==> src/rtl/fixed_vec_addsub.sv <==
// Multi-lane signed fixed-point adder/subtractor behind a two-stage valid/ready pipeline,
// with optional per-transaction saturation, per-lane overflow flags and a saturating overflow counter.
module fixed_vec_addsub #(
    parameter int DATA_WIDTH = 16,
    parameter int FRAC_BITS  = 8,
    parameter int LANES      = 4,
    parameter int CNT_WIDTH  = 16
) (
    input  logic                          clk,
    input  logic                          rst,
    input  logic                          in_valid,
    output logic                          in_ready,
    input  logic                          op,
    input  logic                          sat_en,
    input  logic [LANES*DATA_WIDTH-1:0]   a,
    input  logic [LANES*DATA_WIDTH-1:0]   b,
    output logic                          out_valid,
    input  logic                          out_ready,
    output logic [LANES*DATA_WIDTH-1:0]   out_data,
    output logic [LANES-1:0]              out_ovf,
    output logic [CNT_WIDTH-1:0]          ovf_count,
    input  logic                          cnt_clr
);

    // Handshake: a transfer happens on a rising edge where valid && ready. Each stage
    // advances when it is empty or the stage after it advances; in_ready is therefore
    // combinational from out_ready, and an empty stage fills even when the output stalls.

    localparam int W  = DATA_WIDTH;
    localparam int PW = $clog2(LANES + 1);
    localparam int SW = CNT_WIDTH + PW;

    localparam logic [W-1:0] SAT_MAX = {1'b0, {(W-1){1'b1}}};
    localparam logic [W-1:0] SAT_MIN = {1'b1, {(W-1){1'b0}}};

    // The binary point position does not change the arithmetic; reject nonsense formats.
    if (FRAC_BITS < 0 || FRAC_BITS >= DATA_WIDTH) begin : g_bad_frac
        $error("FRAC_BITS must lie in [0, DATA_WIDTH)");
    end

    logic                      adv1;
    logic                      adv2;
    logic                      xfer_out;

    logic                      v1_q,   v1_d;
    logic                      sat1_q, sat1_d;
    logic [LANES-1:0][W:0]     raw_q,  raw_d;

    logic                      v2_q,   v2_d;
    logic [LANES*W-1:0]        data_q, data_d;
    logic [LANES-1:0]          ovf_q,  ovf_d;

    logic [CNT_WIDTH-1:0]      cnt_q,  cnt_d;
    logic [PW-1:0]             pop;
    logic [SW-1:0]             sum;

    logic [W:0]                a_ext;
    logic [W:0]                b_ext;
    logic [W:0]                b_opnd;
    logic                      lane_ovf;

    always_comb begin
        adv2 = !v2_q || out_ready;
        adv1 = !v1_q || adv2;
    end

    assign in_ready = adv1;
    assign xfer_out = v2_q && out_ready;

    // Stage 1: sign-extend by one bit so the raw sum never loses information.
    always_comb begin
        v1_d   = v1_q;
        sat1_d = sat1_q;
        raw_d  = raw_q;
        a_ext  = '0;
        b_ext  = '0;
        b_opnd = '0;
        if (adv1) begin
            v1_d = in_valid;
            if (in_valid) begin
                sat1_d = sat_en;
                for (int i = 0; i < LANES; i++) begin
                    a_ext    = {a[i*W+W-1], a[i*W +: W]};
                    b_ext    = {b[i*W+W-1], b[i*W +: W]};
                    b_opnd   = op ? ~b_ext : b_ext;
                    raw_d[i] = a_ext + b_opnd + {{W{1'b0}}, op};
                end
            end
        end
    end

    // Stage 2: overflow when the extra sign bit disagrees with the result sign bit.
    always_comb begin
        v2_d     = v2_q;
        data_d   = data_q;
        ovf_d    = ovf_q;
        lane_ovf = 1'b0;
        if (adv2) begin
            v2_d = v1_q;
            if (v1_q) begin
                for (int i = 0; i < LANES; i++) begin
                    lane_ovf = raw_q[i][W] ^ raw_q[i][W-1];
                    ovf_d[i] = lane_ovf;
                    if (sat1_q && lane_ovf) begin
                        data_d[i*W +: W] = raw_q[i][W] ? SAT_MIN : SAT_MAX;
                    end else begin
                        data_d[i*W +: W] = raw_q[i][W-1:0];
                    end
                end
            end
        end
    end

    // Overflow counter: clear beats increment; the increment saturates instead of wrapping.
    always_comb begin
        pop = '0;
        for (int i = 0; i < LANES; i++) begin
            pop = pop + PW'(ovf_q[i]);
        end
        sum   = {{PW{1'b0}}, cnt_q} + {{CNT_WIDTH{1'b0}}, pop};
        cnt_d = cnt_q;
        if (cnt_clr) begin
            cnt_d = '0;
        end else if (xfer_out) begin
            if (sum[SW-1:CNT_WIDTH] != '0) begin
                cnt_d = '1;
            end else begin
                cnt_d = sum[CNT_WIDTH-1:0];
            end
        end
    end

    always_ff @(posedge clk) begin
        if (rst) begin
            v1_q   <= 1'b0;
            sat1_q <= 1'b0;
            raw_q  <= '0;
            v2_q   <= 1'b0;
            data_q <= '0;
            ovf_q  <= '0;
            cnt_q  <= '0;
        end else begin
            v1_q   <= v1_d;
            sat1_q <= sat1_d;
            raw_q  <= raw_d;
            v2_q   <= v2_d;
            data_q <= data_d;
            ovf_q  <= ovf_d;
            cnt_q  <= cnt_d;
        end
    end

    assign out_valid = v2_q;
    assign out_data  = data_q;
    assign out_ovf   = ovf_q;
    assign ovf_count = cnt_q;

endmodule

==> config.mk <==
export PLATFORM = asap7
export DESIGN_NAME = fixed_vec_addsub
export DESIGN_NICKNAME = d
export VERILOG_FILES = /design/src/rtl/fixed_vec_addsub.sv
export SDC_FILE = /design/constraint.sdc
export NUM_CORES = 1
export LEC_CHECK = 0
export ABC_CLOCK_PERIOD_IN_PS = 500
export BUFFER_PORTS_ARGS = -buffer_cell BUFx2_ASAP7_75t_R
export CAP_MARGIN = 10
export CORE_ASPECT_RATIO = 1.25
export CORE_MARGIN = 2.5
export CORE_UTILIZATION = 45
export CORNER = BC
export CTS_CLUSTER_DIAMETER = 8
export DETAILED_ROUTE_END_ITERATION = 7
export GPL_TIMING_DRIVEN = 0
export PLACE_DENSITY = 0.74
export SYNTH_ARGS = -nofsm -noshare
export SYNTH_HDL_FRONTEND = slang
export SYNTH_SLANG_ARGS = --single-unit
==> constraint.sdc <==
# times in ps, capacitances in fF
create_clock -name clk -period 500 [get_ports clk]
set_clock_uncertainty 5 [all_clocks]
set_input_delay 75 -clock clk [delete_from_list [all_inputs] [get_ports clk]]
set_output_delay 75 -clock clk [all_outputs]
set_load 1 [all_outputs]
==> results of run 1 <==
==> worst paths after layout <==
kind,to,cells after the start
worst max-delay path,raw_q[12],15
worst min-delay path,v1_q,3
worst max register to register,ovf_count[12],8
worst min register to register,ovf_count[15],1
==> Yosys cell counts, types with 10 or more instances <==
cell type and count:
AO21x1 75, AND4x1 15, OAI21x1 89, XOR2x2 51, DFFHQNx1 155, NAND2x1 128, OR4x1 21, AND2x2 59
OA211x2 167, MAJx2 17, AND3x1 30, XNOR2x1 10, AO221x1 34, INVx1 193, AO22x1 13, FAx1 11
XNOR2x2 122, BUFx2 72, NOR2x1 36, OA21x2 63, OR3x1 54, OR2x2 15, AOI21x1 21
==> metrics by stage <==
step | area (µm²) | hold WS (ps)
after floorplan | 188.1 | 32.07
after global placement | 208.1 | 33.55
after detailed placement | 208.1 | 33.88
after CTS | 216.6 | 24.34
after global routing | 216.6 | 26.84
final | 216.6 | 27.72
==> cell type report <==
cell class	instances	area, µm²
Tap cell	166	4.841
Buffer	89	8.252
Fill cell	2182	191.2
Clock buffer	19	5.657
Timing Repair Buffer	208	15.16
Sequential cell	155	45.20
Inverter	196	8.646
Multi-Input combinational cell	1081	126.0
Clock inverter	13	2.916
==> layer usage <==
layer / share of wire / vias up / global-route usage
M1: - / 5680 / -
M4: 0.11 / 144 / 0.03807
M2: 0.35 / 8098 / 0.1876
M5: 0.054 / 0 / 0.03262
M7: 0 / - / 0
M6: 0 / 0 / 0
M3: 0.49 / 797 / 0.1939
==> flip-flops by register name, indices dropped and copies added (netlist names) <==
register   cells
out_data      64
out_ovf        4
out_valid      1
ovf_count     16
raw_q         68
sat1_q         1
v1_q           1
==> power breakdown <==
part	internal, W	switching, W
clock network	0.000347	0.000242
registers	0.000527	0.0000304
logic	0.000325	0.000296
total	0.00120	0.000568
==> critical path: cells and delay by family <==
kind / cells / cell delay (ps)
xor+xnor: 2 / 49
buf+inv: 6 / 144
fa+ha+maj: 2 / 43
compound gates: 2 / 42
simple gates: 3 / 66
==> placed cells by master (no fill, tap or decap), drive strengths merged, types with 59 or more instances in the layout <==
master  instances
XNOR2         132
AND2           59
DFFHQN        155
OA21           63
INV           202
OA211         167
OAI21          89
NAND2         128
BUF           316
AO21           75
==> cells by family after synthesis <==
group | Yosys count | share of synthesized area
adder cells (fa/ha/maj) | 28 | 0.02380
AND/OR/NAND/NOR | 374 | 0.1817
XOR/XNOR | 185 | 0.1587
buffers and inverters | 285 | 0.08986
flip-flops | 155 | 0.2403
AO/OA/AOI/OAI | 494 | 0.3056
==> results.sh, run 1 <==
export IMPL_grt_first_pass_wirelength_um=7563
export IMPL_ys_ff_latch=155
export IMPL_cts_setup_buffers=0
export IMPL_status="finished, final reports clean"
export IMPL_tritoncts="built"
export IMPL_dp_slack_ps=55.26
export IMPL_path_class="in -> reg"
export IMPL_grt_pass1_vias=13364
export IMPL_start_util=0.4611
export IMPL_critPathLaunchType="input pin"
export IMPL_reg2reg_from="out_ovf[1]"
export IMPL_dieArea_um2=648.6
export IMPL_fmax_mhz=2590
export IMPL_p_per_area_nw_per_um2=8160
export IMPL_synthToLayoutAreaGrowth_pct=15.20
export IMPL_nets=1894
export IMPL_coreArea_um2=407.8
export IMPL_rows=83
export IMPL_port_buffers=208
export IMPL_gr_total_overflow=0
export IMPL_slew_limit_headroom=0.8330
export IMPL_synth_top_area_frac=0.2403
export IMPL_grt_max_degree=17
export IMPL_wl_m4_um=548
export IMPL_post_cts_resized=0
export IMPL_utilization=0.5312
export IMPL_hold_viol=0
export IMPL_synth_distinct_cells=44
export IMPL_finalPower_w=0.001768
export IMPL_drt_wl_total_um=5131
export IMPL_ys_warnings_count=1
export IMPL_period_minus_slack_ps=386.1
export IMPL_fin_cells=1927
export IMPL_syn_num_nets=1667
export IMPL_dp_hpwl_um=4382
export IMPL_place_congestion=0.5949
export IMPL_drive_gt1_frac=0.4787
export IMPL_cp_required_ps=546
export IMPL_crit_start="op"
export IMPL_syn_inst=1521
export IMPL_post_route_period_util=0.7722
export IMPL_drtAntennaViolNets=0
export IMPL_gr_usage_all_layers=0.09316
export IMPL_wl_m3_um=2516
export IMPL_seq_area_frac_synth=0.2403
export IMPL_critPathSlowestCell="BUFx2"
export IMPL_crit_chain="BUFx12f -> BUFx6f -> BUFx6f -> BUFx3 -> BUFx2 -> BUFx2 -> XOR2x2 -> FAx1 -> AND2x2 -> MAJx2 -> OR4x1 -> AND3x1 -> OA21x2 -> XNOR2x1 -> OA211x2"
export IMPL_remaining_drc_errors=0
export IMPL_clkSlewWorstSetupHoldPaths_ps=11
export IMPL_drtIter0Drc=393
export IMPL_setup_tns_ps=0
export IMPL_vias=14719
export IMPL_numCtsBuffers=17
export IMPL_viasPerCell=7.638
export IMPL_synth_largest_area_cell="DFFHQNx1"
export IMPL_postSynthAreaPerCell_um2=0.1236
export IMPL_cp_arrival_ps=432
export IMPL_max_stage_delay_ps=37
export IMPL_synth_area_um2=188.1
export IMPL_worst_slack_ps=113.9
export IMPL_clock_path_buffers=2
export IMPL_worst_hold_path_type="in -> reg"
export IMPL_routedLengthm2_um=1786
export IMPL_cts_sinks=155
export IMPL_crit_path_end_kind="flop"
export IMPL_maxCapViolCount=0
export IMPL_setup_viol=0
export IMPL_cp_max_fo=10
export IMPL_clkLatencyLatePin_ps=61
export IMPL_dieWidth_um=23.28
export IMPL_irDropWorstVdd_v=0.003890
export IMPL_synth_main_ff_cell="DFFHQNx1"
export IMPL_rrSetupSlack_ps=194
export IMPL_die_y_um=27.86
export IMPL_io_pins=221
export IMPL_tightest_slew_ps=53.43
export IMPL_ys_async_sr_fraction=0
export IMPL_p_leak_nw=143.6
export IMPL_holdBufCountCts=0
export IMPL_diodes=0
export IMPL_dp_cells=1895
export IMPL_grt_setup_unrepaired="no"
export IMPL_htreeDepth=4
export IMPL_wl_per_cell_um=2.663
export IMPL_cts_root_buf="BUFx8"
export IMPL_dr_pass1_iters=4
export IMPL_drv_slew=0
export IMPL_synthTopCellsByArea="DFFHQNx1 (24%), XNOR2x2 (10%), OA211x2 (10%)"
export IMPL_min_delay_start="in_valid"
(Power assumes the default switching activity.)
==> run 2, diff against run 1 <==
--- a/config.mk
+++ b/config.mk
@@ -5,7 +5,8 @@
 export SDC_FILE = /design/constraint.sdc
 export NUM_CORES = 1
 export LEC_CHECK = 0
-export ABC_CLOCK_PERIOD_IN_PS = 500
+export ABC_AREA = 1
+export ABC_CLOCK_PERIOD_IN_PS = 330
 export BUFFER_PORTS_ARGS = -buffer_cell BUFx2_ASAP7_75t_R
 export CAP_MARGIN = 10
 export CORE_ASPECT_RATIO = 1.25
@@ -15,7 +16,7 @@
 export CTS_CLUSTER_DIAMETER = 8
 export DETAILED_ROUTE_END_ITERATION = 7
 export GPL_TIMING_DRIVEN = 0
-export PLACE_DENSITY = 0.74
+export PLACE_DENSITY = 0.77
 export SYNTH_ARGS = -nofsm -noshare
 export SYNTH_HDL_FRONTEND = slang
 export SYNTH_SLANG_ARGS = --single-unit
==> constraint.sdc (replaced) <==
# times in ps, capacitances in fF
create_clock -name clk -period 330 [get_ports clk]
set_clock_uncertainty 5 [all_clocks]
set_input_delay 49.5 -clock clk [delete_from_list [all_inputs] [get_ports clk]]
set_output_delay 49.5 -clock clk [all_outputs]
set_load 1 [all_outputs]
==> results.sh, run 2 <==
export IMPL_slew_limit_headroom=0.7964
export IMPL_fin_cells=1819
export IMPL_grt_first_pass_wirelength_um=6422
export IMPL_tritoncts="built"
export IMPL_yosysMostFrequentCell="INVx1"
export IMPL_setup_viol=0
export IMPL_finalPower_w=0.002842
export IMPL_synth_top_area_frac=0.2565
export IMPL_post_route_period_util=0.9209
export IMPL_routedLengthm2_um=1519
export IMPL_period_minus_slack_ps=303.9
export IMPL_crit_path_end_kind="flop"
export IMPL_status="finished, final reports clean"
export IMPL_drv_slew=0
export IMPL_cts_sinks=155
export IMPL_cp_max_fo=10
export IMPL_syn_num_nets=1552
export IMPL_grt_max_degree=17
export IMPL_dieArea_um2=615.7
export IMPL_io_pins=221
export IMPL_ys_ff_latch=155
export IMPL_critPathLaunchType="flop"
export IMPL_dp_cells=1786
export IMPL_ys_warnings_count=1
export IMPL_gr_total_overflow=0
export IMPL_hold_viol=0
export IMPL_drt_wl_total_um=4240
export IMPL_vias=12193
export IMPL_ys_async_sr_fraction=0
export IMPL_p_leak_nw=124.5
export IMPL_synthTopCellsByArea="DFFHQNx1 (26%), AOI21x1 (10%), XOR2x2 (7.3%)"
export IMPL_wl_m4_um=425
export IMPL_gr_usage_all_layers=0.08313
export IMPL_most_common_layout_cells="BUFx2 (272), INVx1 (207), DFFHQNx1 (155)"
export IMPL_cts_setup_buffers=0
export IMPL_rows=81
export IMPL_port_buffers=218
export IMPL_synthTopCellsByCount="INVx1 (207), DFFHQNx1 (155), AOI21x1 (154)"
export IMPL_max_stage_delay_ps=45
export IMPL_synthToLayoutAreaGrowth_pct=16.82
export IMPL_synth_largest_area_cell="DFFHQNx1"
export IMPL_tightest_slew_ps=65.15
export IMPL_numCtsBuffers=17
export IMPL_clkSlewWorstSetupHoldPaths_ps=12
export IMPL_dieWidth_um=22.70
export IMPL_grt_pass1_vias=12043
export IMPL_seq_area_frac_synth=0.2565
export IMPL_cp_required_ps=373
export IMPL_whs_ps=7.688
export IMPL_viasPerCell=6.703
export IMPL_fillers=2046
export IMPL_maxCapViolCount=0
export IMPL_place_congestion=0.5832
export IMPL_remaining_drc_errors=0
export IMPL_clkLatencyLatePin_ps=62
export IMPL_synth_distinct_cells=32
export IMPL_nets=1791
export IMPL_path_class="reg -> reg"
export IMPL_crit_chain="FAx1 -> FAx1 -> MAJx2 -> NOR2x1 -> AND3x1 -> AND2x2 -> NAND2x1 -> OR3x1 -> BUFx2 -> AOI21x1"
export IMPL_start_util=0.4563
export IMPL_drtIter0Drc=145
export IMPL_cts_root_buf="BUFx8"
export IMPL_coreArea_um2=386.2
export IMPL_synth_area_um2=176.2
export IMPL_postSynthAreaPerCell_um2=0.1253
export IMPL_critPathSlowestCell="DFFHQNx1"
export IMPL_p_per_area_nw_per_um2=13810
export IMPL_syn_inst=1406
export IMPL_wl_m3_um=1973
export IMPL_layout_commonest_cell="BUFx2"
export IMPL_dr_pass1_iters=5
export IMPL_irDropWorstVdd_v=0.004543
export IMPL_cp_arrival_ps=347
export IMPL_largest_reg_flops=68
export IMPL_grt_setup_unrepaired="no"
export IMPL_cp_common_cell="FAx1"
export IMPL_setup_tns_ps=0
export IMPL_diodes=0
export IMPL_htreeDepth=4
export IMPL_regMostFlops="raw_q"
export IMPL_drive_gt1_frac=0.3633
export IMPL_drtAntennaViolNets=0
export IMPL_wl_per_cell_um=2.331
export IMPL_die_y_um=27.12
export IMPL_worst_hold_path_type="in -> reg"
export IMPL_dp_hpwl_um=3694
export IMPL_clock_path_buffers=2
export IMPL_synth_main_ff_cell="DFFHQNx1"
export IMPL_fmax_mhz=3290
export IMPL_utilization=0.5331
## run 2: final timing paths
| path | from | to | slack (ps) | depth (start not counted) |
|---|---|---|---|---|
| min reg2reg | raw_q[1] | raw_q[1] | 31 | 1 |
| max reg2reg | out_ovf[1] | ovf_count[2] | 26 | 10 |
| min | cnt_clr | ovf_count[12] | 8 | 4 |
| max | out_ovf[1] | ovf_count[2] | 26 | 10 |
## run 2: timing repair
action / 4_1_cts / 5_1_grt
gates resized for setup: 0 / 0
endpoints found under the hold margin: 2 / 0
hold buffers: 2 / 0
## run 2: worst max-delay path, delay by kind of cell (launching register included)
family                   cells  cell delay, ps
AO/OA/AOI/OAI                1              14
adder cells (fa/ha/maj)      3             101
buffers and inverters        1              30
flip-flops                   1              45
AND/OR/NAND/NOR              5              93
## run 2: power breakdown
part           internal, W  total (W)  switching, W  leakage, nW
logic             0.000421   0.000970      0.000549         91.0
registers         0.000793   0.000831     0.0000379         25.0
clock network     0.000686    0.00104      0.000355         8.45
## run 2: cell type report
cell class / instances / area [µm²] / share of cell area
buffer: 60 / 5.599 / 0.02720
sequential: 155 / 45.20 / 0.2196
clock buffer: 22 / 7.494 / 0.03640
multi-input combinational: 959 / 114.9 / 0.5582
clock inverter: 9 / 1.385 / 0.006729
timing repair buffer: 220 / 16.04 / 0.07791
inverter: 232 / 10.51 / 0.05107
tap: 162 / 4.724 / 0.02295
## run 2: cell families (layout without fill, tap and decap cells)
family,count (synthesis),after routing,synth area share
AO/OA/AOI/OAI,465,465,0.3143
XOR/XNOR,149,149,0.1387
adder cells (fa/ha/maj),14,14,0.01498
buffers and inverters,292,543,0.09143
flip-flops,155,155,0.2565
AND/OR/NAND/NOR,331,331,0.1841
## run 2: through the flow
stage / worst slack [ps] / area [µm²]
global route: 19.57 / 205.9
global placement: -0.4589 / 196.8
CTS: 27.39 / 205.9
floorplan: 42.82 / 176.2
finish: 26.09 / 205.9
detailed placement: 1.938 / 196.8
## run 2: routing by layer
layer  track usage  vias to the layer above  part of all wire
M6               0                        0                 0
M1               -                     4964                 -
M4         0.03409                      157              0.10
M7               0                        -                 0
M5         0.04138                        2             0.076
M2          0.1661                     6488              0.36
M3          0.1654                      582              0.47
==> run 3, diff against run 2 <==
--- a/config.mk
+++ b/config.mk
@@ -11,12 +11,12 @@
 export CAP_MARGIN = 10
 export CORE_ASPECT_RATIO = 1.25
 export CORE_MARGIN = 2.5
-export CORE_UTILIZATION = 45
+export CORE_UTILIZATION = 35
 export CORNER = BC
 export CTS_CLUSTER_DIAMETER = 8
 export DETAILED_ROUTE_END_ITERATION = 7
 export GPL_TIMING_DRIVEN = 0
-export PLACE_DENSITY = 0.77
+export PLACE_DENSITY = 0.64
 export SYNTH_ARGS = -nofsm -noshare
 export SYNTH_HDL_FRONTEND = slang
 export SYNTH_SLANG_ARGS = --single-unit
==> results.sh, run 3 (same netlist as run 2, synthesis figures left out) <==
export IMPL_clkSlewWorstSetupHoldPaths_ps=10
export IMPL_grt_setup_unrepaired="no"
export IMPL_dieWidth_um=25.07
export IMPL_place_area_um2=197.5
export IMPL_slew_limit_headroom=0.7840
export IMPL_htreeDepth=4
export IMPL_crit_path_end_kind="flop"
export IMPL_start_util=0.3551
export IMPL_crit_chain="FAx1 -> FAx1 -> MAJx2 -> NOR2x1 -> AND3x1 -> AND2x2 -> NAND2x1 -> OR3x1 -> BUFx2 -> AOI21x1"
export IMPL_wl_per_cell_um=2.444
export IMPL_hold_viol=0
export IMPL_grt_use_m2=0.1429
export IMPL_critPathLaunchType="flop"
export IMPL_p_seq_frac=0.301
export IMPL_remaining_drc_errors=0
export IMPL_whs_path_depth=4
export IMPL_diodes=0
export IMPL_utilization=0.4137
export IMPL_status="finished, final reports clean"
export IMPL_irDropWorstVdd_v=0.005248
export IMPL_p_per_area_nw_per_um2=13470
export IMPL_m4_usage=0.03521
export IMPL_drive_gt1_frac=0.3633
export IMPL_nets=1791
export IMPL_cp_common_cell="FAx1"
export IMPL_cp_max_fo=10
export IMPL_holdBufCountCts=2
export IMPL_clock_path_buffers=2
export IMPL_fmax_mhz=3218
export IMPL_clkLatencyLatePin_ps=60
export IMPL_power_frac_clock=0.347
export IMPL_period_minus_slack_ps=310.7
export IMPL_dieArea_um2=754.2
export IMPL_most_common_layout_cells="BUFx2 (275), INVx1 (207), DFFHQNx1 (155)"
export IMPL_min_delay_start="cnt_clr"
export IMPL_cts_sinks=155
export IMPL_maxCapViolCount=0
export IMPL_cp_arrival_ps=352
export IMPL_place_congestion=0.5674
export IMPL_gr_usage_all_layers=0.07205
export IMPL_viasPerCell=6.570
export IMPL_port_buffers=218
export IMPL_whs_ps=5.051
export IMPL_die_y_um=30.09
export IMPL_cts_setup_buffers=0
export IMPL_largest_reg_flops=68
export IMPL_regMostFlops="raw_q"
export IMPL_cts_root_buf="BUFx8"
export IMPL_reg2reg_from="out_ovf[1]"
export IMPL_worst_hold_path_type="in -> reg"
export IMPL_setup_viol=0
export IMPL_rows=92
export IMPL_path_class="reg -> reg"
export IMPL_cp_required_ps=371
export IMPL_drt_wl_total_um=4500
export IMPL_cpLargestDelayFamily="adder cells"
export IMPL_coreArea_um2=496.3
export IMPL_max_stage_delay_ps=46
export IMPL_power_switching_w=0.0009172
export IMPL_dp_cells=1808
export IMPL_reg2reg_depth=10
export IMPL_fin_cells=1841
export IMPL_critPathSlowestCell="FAx1"
export IMPL_dp_slack_ps=-11.41
export IMPL_grt_max_degree=17
export IMPL_combPwrFrac=0.352
export IMPL_r2r_end="ovf_count[2]"
export IMPL_synthToLayoutAreaGrowth_pct=16.52
export IMPL_crit_buf_inv=1
export IMPL_post_cts_resized=0
export IMPL_worst_slack_ps=19.28
export IMPL_tritoncts="built"
export IMPL_drv_slew=0
export IMPL_hold_end="ovf_count[12]"
export IMPL_io_pins=221
export IMPL_vias=12096
export IMPL_post_route_period_util=0.9416
export IMPL_grt_pass1_vias=11946
export IMPL_dp_hpwl_um=3914
export IMPL_numCtsBuffers=17
export IMPL_grt_first_pass_wirelength_um=6665
export IMPL_busiest_layer="M3"
export IMPL_use_m3=0.1448
export IMPL_gr_total_overflow=0
export IMPL_tightest_slew_ps=69.12
export IMPL_p_leak_nw=123.6
export IMPL_rrSetupSlack_ps=19
export IMPL_drtIter0Drc=86
export IMPL_dr_pass1_iters=4
export IMPL_layout_commonest_cell="BUFx2"
export IMPL_fin_area_um2=205.3
export IMPL_switching_share=0.3317
export IMPL_power_internal_w=0.001848
export IMPL_drtAntennaViolNets=0
[run 3: worst max path at each step]
stage | from | to | slack, ps | cells after the start
floorplan | out_ovf[1] | ovf_count[2] | 43 | 10
global placement | op | raw_q[32] | -9 | 14
detailed placement | op | raw_q[32] | -11 | 14
CTS | out_ovf[1] | ovf_count[2] | 23 | 10
global route | out_ovf[1] | ovf_count[2] | 13 | 10
finish | out_ovf[1] | ovf_count[2] | 19 | 10
[run 3: layout make-up]
| type | instances | area (µm²) |
|---|---|---|
| buffer | 60 | 5.599 |
| clock buffer | 26 | 7.217 |
| clock inverter | 5 | 0.4957 |
| fill | 2603 | 291.0 |
| inverter | 232 | 10.51 |
| multi-input combinational | 959 | 114.9 |
| sequential | 155 | 45.20 |
| tap | 184 | 5.365 |
| timing repair buffer | 220 | 16.04 |
[run 3: through the flow]
step / total power [W] / setup TNS [ps]
6_report: 0.002765 / 0
4_1_cts: 0.002785 / 0
3_5_place_dp: 0.001834 / -20.32
2_1_floorplan: 0.001663 / 0
5_1_grt: 0.002851 / 0
3_3_place_gp: 0.001826 / -13.96
[run 3: tightest hold or removal path: cells and delay by family]
| kind | cells | cell delay [ps] |
|---|---|---|
| AO/OA/AOI/OAI | 2 | 12 |
| AND/OR/NAND/NOR | 1 | 9 |
| buffers and inverters | 1 | 10 |
[run 3: power by group through the flow]
stage,combinational [W],clock (W),sequential [W]
floorplan,0.000817,0,0.000846
global placement,0.000974,0,0.000851
detailed placement,0.000982,0,0.000852
CTS,0.000983,0.000968,0.000834
global route,0.00102,0.000992,0.000836
finish,0.000973,0.000959,0.000833
[run 3: per-layer routing]
layer,up-vias,wire length [µm]
M2,6520,1617
M6,0,0
M1,4966,-
M3,441,2129
M5,4,287
M4,165,464
M7,-,0
